### src/rtl/rv_pkg.sv
// Shared RV32 writeback types and constants, also used by execute, LSU and MUL-DIV.
package rv_pkg;

  localparam int XLEN         = 32;
  localparam int REG_AW       = 5;
  localparam int NREGS        = 1 << REG_AW;
  localparam int STARVE_LIMIT = 4;
  localparam int WCNT_W       = $clog2(STARVE_LIMIT + 1);

  typedef struct packed {
    logic [REG_AW-1:0] rd;
    logic [XLEN-1:0]   data;
  } wb_req_t;

endpackage

### src/rtl/wb_scoreboard.sv
// Pending slow-write tracker: one busy bit per architectural register, with
// one set port, one clear port and three read ports for the decode hazard check.
module wb_scoreboard
  import rv_pkg::*;
(
  input  logic              i_clk,
  input  logic              i_rst,
  input  logic              i_set_valid,
  input  logic [REG_AW-1:0] i_set_idx,
  input  logic              i_clr_valid,
  input  logic [REG_AW-1:0] i_clr_idx,
  input  logic [REG_AW-1:0] i_ra_idx,
  input  logic [REG_AW-1:0] i_rb_idx,
  input  logic [REG_AW-1:0] i_rc_idx,
  output logic              o_ra_busy,
  output logic              o_rb_busy,
  output logic              o_rc_busy,
  output logic [NREGS-1:0]  o_busy
);

  logic [NREGS-1:0] r_busy;
  logic [NREGS-1:0] w_busy_next;

  // The clear is applied before the set so a new issue to the same register wins.
  always_comb begin
    w_busy_next = r_busy;
    if (i_clr_valid) begin
      w_busy_next[i_clr_idx] = 1'b0;
    end
    if (i_set_valid && (i_set_idx != '0)) begin
      w_busy_next[i_set_idx] = 1'b1;
    end
    w_busy_next[0] = 1'b0;
  end

  always_ff @(posedge i_clk) begin
    if (i_rst) begin
      r_busy <= '0;
    end else begin
      r_busy <= w_busy_next;
    end
  end

  assign o_ra_busy = (i_ra_idx != '0) && r_busy[i_ra_idx];
  assign o_rb_busy = (i_rb_idx != '0) && r_busy[i_rb_idx];
  assign o_rc_busy = (i_rc_idx != '0) && r_busy[i_rc_idx];
  assign o_busy    = r_busy;

endmodule

### src/rtl/writeback_unit.sv
// RV32 writeback stage: arbitrates the fast ALU and slow load/MUL-DIV results onto the
// single register-file write port, tracks slow destinations and forwards the in-flight write.
module writeback_unit
  import rv_pkg::*;
(
  input  logic              i_clk,
  input  logic              i_rst,
  input  logic              i_fast_valid,
  input  logic [REG_AW-1:0] i_fast_rd,
  input  logic [XLEN-1:0]   i_fast_data,
  output logic              o_fast_ready,
  input  logic              i_slow_valid,
  input  logic [REG_AW-1:0] i_slow_rd,
  input  logic [XLEN-1:0]   i_slow_data,
  output logic              o_slow_ready,
  input  logic              i_issue_valid,
  input  logic [REG_AW-1:0] i_issue_rd,
  input  logic [REG_AW-1:0] i_rs1,
  input  logic [REG_AW-1:0] i_rs2,
  input  logic [REG_AW-1:0] i_rd,
  output logic              o_stall,
  output logic              o_fwd1_hit,
  output logic [XLEN-1:0]   o_fwd1_data,
  output logic              o_fwd2_hit,
  output logic [XLEN-1:0]   o_fwd2_data,
  output logic              o_write,
  output logic [REG_AW-1:0] o_waddr,
  output logic [XLEN-1:0]   o_wdata,
  output logic [NREGS-1:0]  o_busy
);

  localparam logic [WCNT_W-1:0] STARVE_CNT = WCNT_W'(STARVE_LIMIT);

  logic [WCNT_W-1:0] r_wait_cnt;
  logic              r_write;
  logic [REG_AW-1:0] r_waddr;
  logic [XLEN-1:0]   r_wdata;

  logic    w_starved;
  logic    w_fast_acc;
  logic    w_slow_acc;
  logic    w_rs1_busy;
  logic    w_rs2_busy;
  logic    w_rd_busy;
  wb_req_t w_sel;

  // Fast path has priority until the slow path has been blocked long enough.
  assign w_starved    = (r_wait_cnt >= STARVE_CNT);
  assign o_fast_ready = !i_rst && !(w_starved && i_slow_valid);
  assign o_slow_ready = !i_rst && (!i_fast_valid || w_starved);
  assign w_fast_acc   = i_fast_valid && o_fast_ready;
  assign w_slow_acc   = i_slow_valid && o_slow_ready;

  always_comb begin
    w_sel = '0;
    if (w_slow_acc) begin
      w_sel.rd   = i_slow_rd;
      w_sel.data = i_slow_data;
    end else if (w_fast_acc) begin
      w_sel.rd   = i_fast_rd;
      w_sel.data = i_fast_data;
    end
  end

  // A result headed for x0 still completes its handshake but never writes.
  always_ff @(posedge i_clk) begin
    if (i_rst) begin
      r_write <= 1'b0;
      r_waddr <= '0;
      r_wdata <= '0;
    end else if (w_slow_acc || w_fast_acc) begin
      r_write <= (w_sel.rd != '0);
      r_waddr <= w_sel.rd;
      r_wdata <= w_sel.data;
    end else begin
      r_write <= 1'b0;
    end
  end

  always_ff @(posedge i_clk) begin
    if (i_rst) begin
      r_wait_cnt <= '0;
    end else if (!i_slow_valid || w_slow_acc) begin
      r_wait_cnt <= '0;
    end else if (!w_starved) begin
      r_wait_cnt <= r_wait_cnt + 1'b1;
    end
  end

  wb_scoreboard u_scoreboard (
    .i_clk       (i_clk),
    .i_rst       (i_rst),
    .i_set_valid (i_issue_valid),
    .i_set_idx   (i_issue_rd),
    .i_clr_valid (w_slow_acc),
    .i_clr_idx   (i_slow_rd),
    .i_ra_idx    (i_rs1),
    .i_rb_idx    (i_rs2),
    .i_rc_idx    (i_rd),
    .o_ra_busy   (w_rs1_busy),
    .o_rb_busy   (w_rs2_busy),
    .o_rc_busy   (w_rd_busy),
    .o_busy      (o_busy)
  );

  assign o_stall = w_rs1_busy | w_rs2_busy | w_rd_busy;

  // Covers the one cycle where the write is on the port but not yet in the register file.
  assign o_fwd1_hit  = r_write && (r_waddr == i_rs1) && (i_rs1 != '0);
  assign o_fwd2_hit  = r_write && (r_waddr == i_rs2) && (i_rs2 != '0);
  assign o_fwd1_data = r_wdata;
  assign o_fwd2_data = r_wdata;

  assign o_write = r_write;
  assign o_waddr = r_waddr;
  assign o_wdata = r_wdata;

endmodule

### config.mk
export PLATFORM = asap7
export DESIGN_NAME = writeback_unit
export DESIGN_NICKNAME = d
export VERILOG_FILES = /design/src/rtl/rv_pkg.sv /design/src/rtl/wb_scoreboard.sv /design/src/rtl/writeback_unit.sv
export SDC_FILE = /design/constraint.sdc
export NUM_CORES = 1
export LEC_CHECK = 0
export BUFFER_PORTS_ARGS = -buffer_cell BUFx2_ASAP7_75t_R
export CORE_UTILIZATION = 46
export CORNER = BC
export CTS_BUF_LIST = BUFx16f_ASAP7_75t_R
export DETAILED_ROUTE_END_ITERATION = 7
export PLACE_DENSITY = 0.8
export SLEW_MARGIN = 20
export SYNTH_ARGS = -nofsm -noshare
export SYNTH_HDL_FRONTEND = slang
export SYNTH_SLANG_ARGS = --single-unit
### constraint.sdc
# times in ps, capacitances in fF
create_clock -name i_clk -period 175 [get_ports i_clk]
set_input_delay 0 -clock i_clk [delete_from_list [all_inputs] [get_ports i_clk]]
set_output_delay 0 -clock i_clk [all_outputs]
set_load 5 [all_outputs]
==> flow_metrics.env, run 1 <==
export IMPL_status="finished with violations"
export IMPL_violations="setup timing"
export IMPL_initial_core_util=0.471
export IMPL_worstMarginPinSlew_ps=104
export IMPL_die_y_um=14.7
export IMPL_yosysWarnings=1
export IMPL_slew_headroom=0.675
export IMPL_synth_area_top_cells="DFFHQNx1 (28%), BUFx2 (9.2%), OA21x2 (8.8%)"
export IMPL_hpwl_um=1690
export IMPL_drc_errors=0
export IMPL_cts_root_buf="BUFx16f"
export IMPL_clock_latency_ps=37
export IMPL_path_class="flop to output pin"
export IMPL_max_stage_delay_ps=47
export IMPL_rows=46
export IMPL_switching_share=0.294
export IMPL_syn_nets=779
export IMPL_grt_overflow_total=0
export IMPL_power_share_sequential=0.331
export IMPL_rsz0062_at_grt="true"
export IMPL_design_area_um2=103
export IMPL_placement_io_buffers=236
export IMPL_synth_seq_cells=72
export IMPL_crit_family="compound AO/OA/AOI/OAI gates"
export IMPL_placed_cell_area_um2=92.4
export IMPL_syn_avg_cell_area_um2=0.109
export IMPL_gp_congestion=0.638
export IMPL_dr_pass1_iters=4
export IMPL_dieArea_um2=215
export IMPL_initialDrtViolationCount=197
export IMPL_slowest_stage="DFFHQNx1"
export IMPL_pre_cts_slack_ps=-21.1
export IMPL_vias=7410
export IMPL_skew_ps=3.12
export IMPL_num_antenna_cells=0
export IMPL_syn_area_um2=74.0
export IMPL_cap_viol_max_count=0
export IMPL_finalSetupViolations=2
export IMPL_crit_top_cell="OA211x2"
export IMPL_cp_startpoint="u_scoreboard.o_busy[18]"
export IMPL_power_switching_uw=604
export IMPL_clkTransAtPathRegs_ps=9
export IMPL_start_kind="flop"
export IMPL_grt_start_max_net_pins=40
export IMPL_ant_nets=0
export IMPL_yosys_area_top_type="DFFHQNx1"
export IMPL_cts_tree="built"
export IMPL_p_int_mw=1.45
export IMPL_power_mw=2.06
export IMPL_die_width_um=14.7
export IMPL_worstPathMaxFanout=4
export IMPL_timing_rr_start="r_wait_cnt[2]"
export IMPL_gr_usage_all_layers=0.122
export IMPL_pwr_share_comb=0.279
export IMPL_wirelength_um=2210
export IMPL_seqCellArea_um2=21.0
export IMPL_layout_drive_gt1_share=0.553
export IMPL_timing_fmax_ghz=4.31
export IMPL_yosysSeqAreaShare=0.284
export IMPL_core_um2=157
export IMPL_routed_via_density=6.89
export IMPL_ys_types=29
export IMPL_crit_required_ps=175
export IMPL_rrSetupSlack_ps=5
export IMPL_p_clk_frac=0.390
export IMPL_grt_pass1_vias=7064
export IMPL_endpoint_kind="output pin"
export IMPL_final_nets=1080
export IMPL_multi_input_area_um2=39.8
export IMPL_p_leak_nw=70.5
export IMPL_period_minus_slack_ps=232
export IMPL_grt_pass1_wl_um=3360
export IMPL_r2r_end="o_fwd1_data[26]"
export IMPL_synth_top_area_share=0.284
export IMPL_cp_num_buf_inv=1
export IMPL_vdd_drop_max_mv=7.31
export IMPL_cts_made_buffers=9
export IMPL_fin_ws_ps=-56.8
export IMPL_ios=238
export IMPL_fillers=772
export IMPL_syn_to_final_growth_pct=38.7
export IMPL_r2r_cells=6
export IMPL_period_share=1.32
export IMPL_slew_violations=0
export IMPL_cp_depth=7
export IMPL_clock_path_buffers=2
export IMPL_crit_chain="NAND2x1 -> OA211x2 -> AO21x1 -> OR4x1 -> OA211x2 -> OR4x2 -> BUFx6f"
export IMPL_hp_class="primary input to flop"
export IMPL_cts_sinks=72
export IMPL_cp_arrival_ps=232
export IMPL_avgRoutedWirePerCell_um=2.05
export IMPL_crit_end="o_stall"
export IMPL_syn_inst=680
export IMPL_hold_viol=0
export IMPL_p_per_area_nw_per_um2=20000
export IMPL_cts_max_level=3
per-layer routing:
| metal | part of all wire | routed length (um) | up-vias | track usage |
|---|---|---|---|---|
| M1 | - | - | 2844 | - |
| M2 | 0.33 | 720 | 3704 | 0.256 |
| M3 | 0.47 | 1040 | 675 | 0.246 |
| M4 | 0.13 | 280 | 187 | 0.0408 |
| M5 | 0.074 | 164 | 0 | 0.0524 |
| M6 | 0 | 0 | 0 | 0 |
| M7 | 0 | 0 | - | 0 |
kinds of logic (layout without fill, tap and decap cells):
kind of cell,Yosys count,after routing,synth area share
AND/OR/NAND/NOR,180,180,0.218
buffers and inverters,211,515,0.178
flip-flops,72,72,0.284
AO/OA/AOI/OAI,207,207,0.299
other,1,1,0.000591
XOR/XNOR,9,9,0.0195
synth_stat cells:
| cell type | n |
|---|---|
| OA21x2 | 64 |
| XOR2x2 | 9 |
| AND5x1 | 1 |
| NAND2x1 | 47 |
| AOI21x1 | 15 |
| BUFx6f | 4 |
| INVx1 | 104 |
| OA31x2 | 1 |
| OR4x1 | 13 |
| AO21x1 | 47 |
| TIELOx1 | 1 |
| OR3x1 | 12 |
| AO32x1 | 40 |
| AND2x2 | 9 |
| BUFx2 | 93 |
| AO221x1 | 3 |
| AND4x1 | 3 |
| OR5x1 | 3 |
| AOI221x1 | 1 |
| OA22x2 | 1 |
| OA211x2 | 35 |
| NOR2x1 | 64 |
| BUFx4f | 1 |
| OR2x2 | 1 |
| BUFx12f | 2 |
| DFFHQNx1 | 72 |
| BUFx3 | 7 |
| AND3x1 | 26 |
| AND2x4 | 1 |
cell usage in the layout, fill, tap and decap left out, types with 35 or more instances in the layout:
master / count
BUFx2: 316
INVx1: 96
DFFHQNx1: 70
BUFx3: 67
OA21x2: 64
NOR2x1: 64
NAND2x1: 47
AO21x1: 47
AO32x1: 40
OA211x2: 35
final cells by class:
class / instances / share of cell area
Multi-Input combinational cell: 396 / 0.388
Timing Repair Buffer: 397 / 0.302
Sequential cell: 72 / 0.205
Inverter: 104 / 0.0456
Clock buffer: 10 / 0.0313
Tap cell: 92 / 0.0262
Clock inverter: 4 / 0.00227
Tie cell: 1 / 0.000426
through the flow:
stage	TNS [ps]	hold slack, ps	std cells	utilization
CTS	-60.9	0.817	1073	0.652
floorplan	-9.98	11.6	680	-
global placement	-19.5	28.1	973	0.589
global route	-68.4	1.07	1076	0.654
detailed placement	-21.1	28.7	973	0.589
finish	-57.2	3.72	1076	0.654
power groups by stage:
| stage | Clock [mW] | Combinational [mW] | Sequential (mW) |
|---|---|---|---|
| 6_report | 0.800 | 0.573 | 0.681 |
| 5_1_grt | 0.821 | 0.592 | 0.682 |
| 4_1_cts | 0.802 | 0.567 | 0.681 |
| 3_5_place_dp | 0 | 0.520 | 0.695 |
| 3_3_place_gp | 0 | 0.517 | 0.695 |
| 2_1_floorplan | 0 | 0.399 | 0.693 |
worst min path at each step:
stage	startpoint	to	slack, ps	depth (start not counted)
after global routing	i_slow_rd[4]	o_waddr[4]	1	3
after detailed placement	i_issue_rd[3]	u_scoreboard.o_busy[2]	29	3
after floorplan	i_rst	u_scoreboard.o_busy[4]	12	2
after global placement	i_issue_rd[3]	u_scoreboard.o_busy[2]	28	3
final	i_slow_rd[3]	o_waddr[3]	4	3
after CTS	i_issue_rd[2]	u_scoreboard.o_busy[3]	0.8	4
tightest hold or removal path: stages:
cell and delay [ps]:
BUFx2 16, AO32x1 17, OA21x2 16
flip-flops by register name, indices dropped and copies added (netlist names):
signal               count
r_wait_cnt               3
o_waddr                  5
o_fwd1_data             32
u_scoreboard.o_busy     31
o_write                  1
timing repair:
item / 4_1_cts / 5_1_grt
hold buffers: 83 / 0
setup buffers: 3 / 3
hold endpoints to repair: 45 / 0
gates resized for setup: 7 / 1
gates cloned: 0 / 0
setup endpoints to repair: 3 / 4
pin swaps: 3 / 6
No activity file was read; power rests on OpenSTA's default activity.
==> run 2, diff against run 1 <==
--- a/config.mk
+++ b/config.mk
@@ -6,11 +6,11 @@
 export NUM_CORES = 1
 export LEC_CHECK = 0
 export BUFFER_PORTS_ARGS = -buffer_cell BUFx2_ASAP7_75t_R
-export CORE_UTILIZATION = 46
+export CORE_UTILIZATION = 45
 export CORNER = BC
 export CTS_BUF_LIST = BUFx16f_ASAP7_75t_R
 export DETAILED_ROUTE_END_ITERATION = 7
-export PLACE_DENSITY = 0.8
+export PLACE_DENSITY = 0.78
 export SLEW_MARGIN = 20
 export SYNTH_ARGS = -nofsm -noshare
 export SYNTH_HDL_FRONTEND = slang
==> run 2 against run 1 <==
Effect of this change:
- the flow still finishes with violations (setup timing)
- power increased by 1.0%
- largest power group unchanged
- die area rose by 1.9%
- sequential share of layout area rose by 0.12 points
==> flow_metrics.env, run 2 (synthesis gave the netlist of run 1 again) <==
export IMPL_gr_usage_all_layers=0.118
export IMPL_placement_io_buffers=236
export IMPL_p_int_mw=1.45
export IMPL_top_layer_used="M5"
export IMPL_period_share=1.32
export IMPL_hold_viol=0
export IMPL_gp_congestion=0.627
export IMPL_cp_arrival_ps=231
export IMPL_pwr_share_comb=0.274
export IMPL_start_kind="flop"
export IMPL_vdd_drop_max_mv=7.94
export IMPL_cts_tree="built"
export IMPL_rows=47
export IMPL_drc_errors=0
export IMPL_seqCellArea_um2=21.1
export IMPL_cts_root_buf="BUFx16f"
export IMPL_dr_pass1_iters=4
export IMPL_rsz0062_at_grt="true"
export IMPL_die_width_um=14.8
export IMPL_power_share_sequential=0.328
export IMPL_cts_made_buffers=9
export IMPL_avgRoutedWirePerCell_um=2.07
export IMPL_layout_common_cells="BUFx2 (313), INVx1 (96), DFFHQNx1 (68)"
export IMPL_worstPathMaxFanout=3
export IMPL_clock_latency_ps=37
export IMPL_syn_to_final_growth_pct=38.1
export IMPL_slew_headroom=0.671
export IMPL_multi_input_area_um2=39.8
export IMPL_slew_violations=0
export IMPL_ios=238
export IMPL_utilization=0.631
export IMPL_switching_share=0.301
export IMPL_final_common_cell="BUFx2"
export IMPL_ant_nets=0
export IMPL_hpwl_um=1650
export IMPL_p_per_area_nw_per_um2=20300
export IMPL_grt_overflow_total=0
export IMPL_finalSetupViolations=2
export IMPL_stdcell_count=1072
export IMPL_routed_via_density=6.90
export IMPL_cap_viol_max_count=0
export IMPL_clock_path_buffers=2
export IMPL_placedCellCount=973
export IMPL_endpoint_kind="output pin"
export IMPL_grt_pass1_wl_um=3320
export IMPL_wl_m2_um=701
export IMPL_tns_ps=-56.7
export IMPL_layout_drive_gt1_share=0.552
export IMPL_grt_start_max_net_pins=40
export IMPL_wl_m3_um=1050
export IMPL_clkTransAtPathRegs_ps=10
export IMPL_status="finished with violations"
export IMPL_vias=7402
export IMPL_cts_sinks=72
export IMPL_dieArea_um2=220
export IMPL_largest_register_ffs=32
export IMPL_fillers=859
export IMPL_worstMarginPinSlew_ps=105
export IMPL_wl_m4_um=301
export IMPL_timing_fmax_ghz=4.32
export IMPL_violations="setup timing"
export IMPL_die_y_um=14.8
export IMPL_p_leak_nw=69.7
export IMPL_initial_core_util=0.457
export IMPL_num_antenna_cells=0
export IMPL_power_switching_uw=624
export IMPL_p_clk_frac=0.398
export IMPL_fin_ws_ps=-56.3
export IMPL_core_um2=162
export IMPL_path_class="flop to output pin"
export IMPL_fin_hold_ws_ps=1.95
export IMPL_final_nets=1073
export IMPL_initialDrtViolationCount=179
export IMPL_wirelength_um=2220
export IMPL_crit_required_ps=175
export IMPL_period_minus_slack_ps=231
export IMPL_cts_max_level=3
export IMPL_hp_class="primary input to flop"
export IMPL_grt_pass1_vias=7159
export IMPL_skew_ps=2.57
-- run 2: path summary, 6_finish.rpt --
check	start	endpoint	slack (ps)	cells after the start
setup reg to reg	r_wait_cnt[2]	o_fwd1_data[0]	1	5
setup / recovery	u_scoreboard.o_busy[21]	o_stall	-56	7
hold / removal	i_slow_data[19]	o_fwd1_data[19]	2	4
hold reg to reg	u_scoreboard.o_busy[30]	u_scoreboard.o_busy[30]	46	2
-- run 2: final cells by class --
type	instances	share of cell area
Multi-Input combinational cell	396	0.389
Timing Repair Buffer	390	0.296
Sequential cell	72	0.206
Inverter	104	0.0458
Clock buffer	10	0.0314
Tap cell	94	0.0268
Clock inverter	5	0.00357
Tie cell	1	0.000428
-- run 2: through the flow --
step | instance area [um^2] | power (mW) | setup slack, ps
floorplan | 74.3 | 1.09 | -9.98
global placement | 92.1 | 1.21 | -18.5
detailed placement | 92.1 | 1.21 | -18.4
CTS | 102 | 2.07 | -56.8
global route | 102 | 2.11 | -60.5
finish | 102 | 2.08 | -56.3
-- run 2: worst max-delay path, cell delays in order, from the launching register on --
cell and delay, ps:
DFFHQNx1 47, INVx2 8, OA211x2 22, OR4x1 26, OA22x2 19, OA211x2 25, OR4x2 32, BUFx6f 15
-- run 2: what timing repair did --
item                                   in CTS  in global routing
endpoints found under the hold margin      45                  0
gates cloned                                0                  0
pin swaps                                   3                  6
resized for setup                           7                  5
setup buffers                               1                  2
setup endpoints to repair                   3                  8
hold buffers                               81                  0
-- run 2: power by group through the flow --
stage	Clock [mW]	Sequential (mW)	Combinational [mW]
2_1_floorplan	0	0.693	0.399
3_5_place_dp	0	0.695	0.518
6_report	0.827	0.680	0.568
5_1_grt	0.845	0.681	0.586
3_3_place_gp	0	0.695	0.516
4_1_cts	0.828	0.681	0.561
-- run 2: per-layer routing --
| metal | track usage | up-vias |
|---|---|---|
| M2 | 0.247 | 3711 |
| M3 | 0.241 | 686 |
| M4 | 0.0424 | 174 |
| M5 | 0.0440 | 0 |
| M7 | 0 | - |
| M6 | 0 | 0 |
| M1 | - | 2831 |
==> run 3, diff against run 2 <==
--- a/config.mk
+++ b/config.mk
@@ -14,4 +14,6 @@
 export SLEW_MARGIN = 20
 export SYNTH_ARGS = -nofsm -noshare
 export SYNTH_HDL_FRONTEND = slang
+export SYNTH_HIERARCHICAL = 1
+export SYNTH_MINIMUM_KEEP_SIZE = 0
 export SYNTH_SLANG_ARGS = --single-unit
==> run 3 against run 2 <==
Effect of this change:
- the run still ends with setup timing unresolved
- sequential cell count is the same
- global-route usage grew 0.094 points
- register-to-register slack gained 5 ps
- critical path depth is the same
- sequential share of layout area shrank 0.056 points
- fmax grew 2.3%
==> flow_metrics.env, run 3 <==
export IMPL_placement_io_buffers=236
export IMPL_yosys_area_share_simple=0.238
export IMPL_vias=7278
export IMPL_use_m3=0.239
export IMPL_utilization=0.631
export IMPL_cts_sinks=72
export IMPL_slew_violations=0
export IMPL_p_leak_nw=71.2
export IMPL_endpoint_kind="output pin"
export IMPL_rrSetupSlack_ps=7
export IMPL_cp_startpoint="u_scoreboard/o_busy[31]"
export IMPL_gr_usage_all_layers=0.119
export IMPL_yosysWarnings=33
export IMPL_skew_ps=1.82
export IMPL_synth_comb_area_leader="compound AO/OA/AOI/OAI gates"
export IMPL_dieArea_um2=221
export IMPL_wirelength_um=2210
export IMPL_yosysSeqAreaShare=0.282
export IMPL_initialDrtViolationCount=150
export IMPL_routed_via_density=6.87
export IMPL_syn_inst=672
export IMPL_placedCellCount=968
export IMPL_crit_required_ps=175
export IMPL_violations="setup timing"
export IMPL_clkTransAtPathRegs_ps=8
export IMPL_worstMarginPinSlew_ps=118
export IMPL_drc_errors=0
export IMPL_grt_pass1_wl_um=3410
export IMPL_grt_start_max_net_pins=68
export IMPL_die_width_um=14.9
export IMPL_cts_root_buf="BUFx16f"
export IMPL_hold_path_startpoint="i_slow_valid"
export IMPL_syn_avg_cell_area_um2=0.111
export IMPL_synth_xor_area_share=0.0194
export IMPL_path_class="flop to output pin"
export IMPL_die_y_um=14.9
export IMPL_syn_area_um2=74.6
export IMPL_start_kind="flop"
export IMPL_synth_compound_gate_area_share=0.283
export IMPL_m2_usage=0.245
export IMPL_dr_pass1_iters=5
export IMPL_rows=47
export IMPL_yosysMostFrequentCell="INVx1"
export IMPL_finalSetupViolations=2
export IMPL_cap_viol_max_count=0
export IMPL_ios=238
export IMPL_p_per_area_nw_per_um2=20300
export IMPL_num_antenna_cells=0
export IMPL_fin_ws_ps=-51.1
export IMPL_grt_busiest_layer="M2"
export IMPL_timing_rr_start="r_wait_cnt[2]"
export IMPL_stdcell_count=1060
export IMPL_ys_flop_type="DFFHQNx1"
export IMPL_synth_seq_cells=72
export IMPL_hpwl_um=1660
export IMPL_clock_path_buffers=2
export IMPL_final_nets=1061
export IMPL_slew_headroom=0.632
export IMPL_status="finished with violations"
export IMPL_ant_nets=0
export IMPL_avgRoutedWirePerCell_um=2.09
export IMPL_vdd_drop_max_mv=7.86
export IMPL_seqCellArea_um2=21.1
export IMPL_layout_drive_gt1_share=0.580
export IMPL_synthAdderAreaFrac=0
export IMPL_layout_common_cells="BUFx2 (308), INVx1 (88), NOR2x1 (72)"
export IMPL_final_common_cell="BUFx2"
export IMPL_ys_types=34
export IMPL_synth_area_top_cells="DFFHQNx1 (28%), OA21x2 (9.7%), NOR2x1 (8.4%)"
export IMPL_syn_to_final_growth_pct=37.4
export IMPL_multi_input_area_um2=40.8
export IMPL_largest_register_ffs=32
export IMPL_timing_fmax_ghz=4.42
export IMPL_grt_use_m4=0.0405
export IMPL_syn_nets=771
export IMPL_grt_pass1_vias=6957
export IMPL_hp_class="primary input to flop"
export IMPL_hold_viol=0
export IMPL_worstPathMaxFanout=4
export IMPL_synth_top_area_share=0.282
export IMPL_cts_tree="built"
export IMPL_initial_core_util=0.459
export IMPL_yosys_area_top_type="DFFHQNx1"
export IMPL_cp_arrival_ps=226
export IMPL_async_reset_ff_frac=0
export IMPL_grt_overflow_total=0
export IMPL_gp_congestion=0.599
export IMPL_tns_ps=-51.4
export IMPL_clock_latency_ps=36
export IMPL_cts_max_level=3
export IMPL_pre_cts_slack_ps=-12.9
export IMPL_period_share=1.29
export IMPL_fillers=864
export IMPL_core_um2=162
export IMPL_cts_made_buffers=9
export IMPL_synthTopCellsByCount="INVx1 (99), BUFx2 (86), DFFHQNx1 (72), NOR2x1 (72), OA21x2 (71)"
export IMPL_period_minus_slack_ps=226
export IMPL_rsz0062_at_grt="true"
run 3: cell types whose count changed after synthesis, sizes merged, moves of 5 or more:
cell,change
BUF,-8
OA21,+7
NAND2,-10
NOR2,+18
AND2,+5
AOI21,-12
OA211,-5
AND3,-6
run 3: path summary, 6_finish.rpt:
path | depth (start not counted) | to
setup / recovery | 7 | o_stall
hold / removal | 4 | r_wait_cnt[2]
setup reg to reg | 5 | o_fwd1_data[25]
hold reg to reg | 1 | r_wait_cnt[0]
run 3: final cells by class:
type                       instances  share of cell area
clock buffer                      10              0.0313
clock inverter                     5             0.00356
inverter                         102              0.0464
multi-input combinational        398               0.398
sequential                        72               0.206
tap                               94              0.0268
tie                                1            0.000427
timing repair buffer             378               0.288
run 3: kinds of logic after synthesis:
family,after synthesis
AOI/OAI and AO/OA,200
buffers and inverters,201
xor gates and xnor gates,9
DFF,72
other,1
and+or+nand+nor,189
run 3: layer usage:
metal	vias to the layer above	part of all wire	wire [um]
M7	-	0	0
M6	0	0	0
M5	0	0.065	144
M4	187	0.12	262
M3	656	0.48	1060
M2	3636	0.34	747
M1	2799	-	-
run 3: report_power, final:
group          switching (mW)  internal [mW]  leakage (nW)
sequential             0.0237          0.660          12.0
clock                   0.291          0.531          3.51
combinational           0.309          0.262          55.7
run 3: critical path, cell delays in order, from the launching register on:
cell	delay (ps)
DFFHQNx1	49
NAND2x1	8
OA211x2	27
AO21x1	16
OR5x1	32
AND4x1	14
OR3x2	25
BUFx6f	15
run 3: through the flow:
step / instance area (um^2) / hold WS, ps / total power [mW]
2_1_floorplan: 75.3 / -3.68 / 1.10
3_3_place_gp: 93.0 / 27.4 / 1.22
3_5_place_dp: 93.0 / 28.3 / 1.22
4_1_cts: 102 / 0.636 / 2.07
5_1_grt: 102 / 1.49 / 2.11
6_report: 102 / 2.40 / 2.08
run 3: repair_timing:
item | CTS | global route
gates cloned | 0 | 0
pin swaps | 4 | 2
gates resized for setup | 7 | 2
setup endpoints to repair | 3 | 14
endpoints found under the hold margin | 41 | 0
hold buffers | 75 | 0
setup buffers | 1 | 1
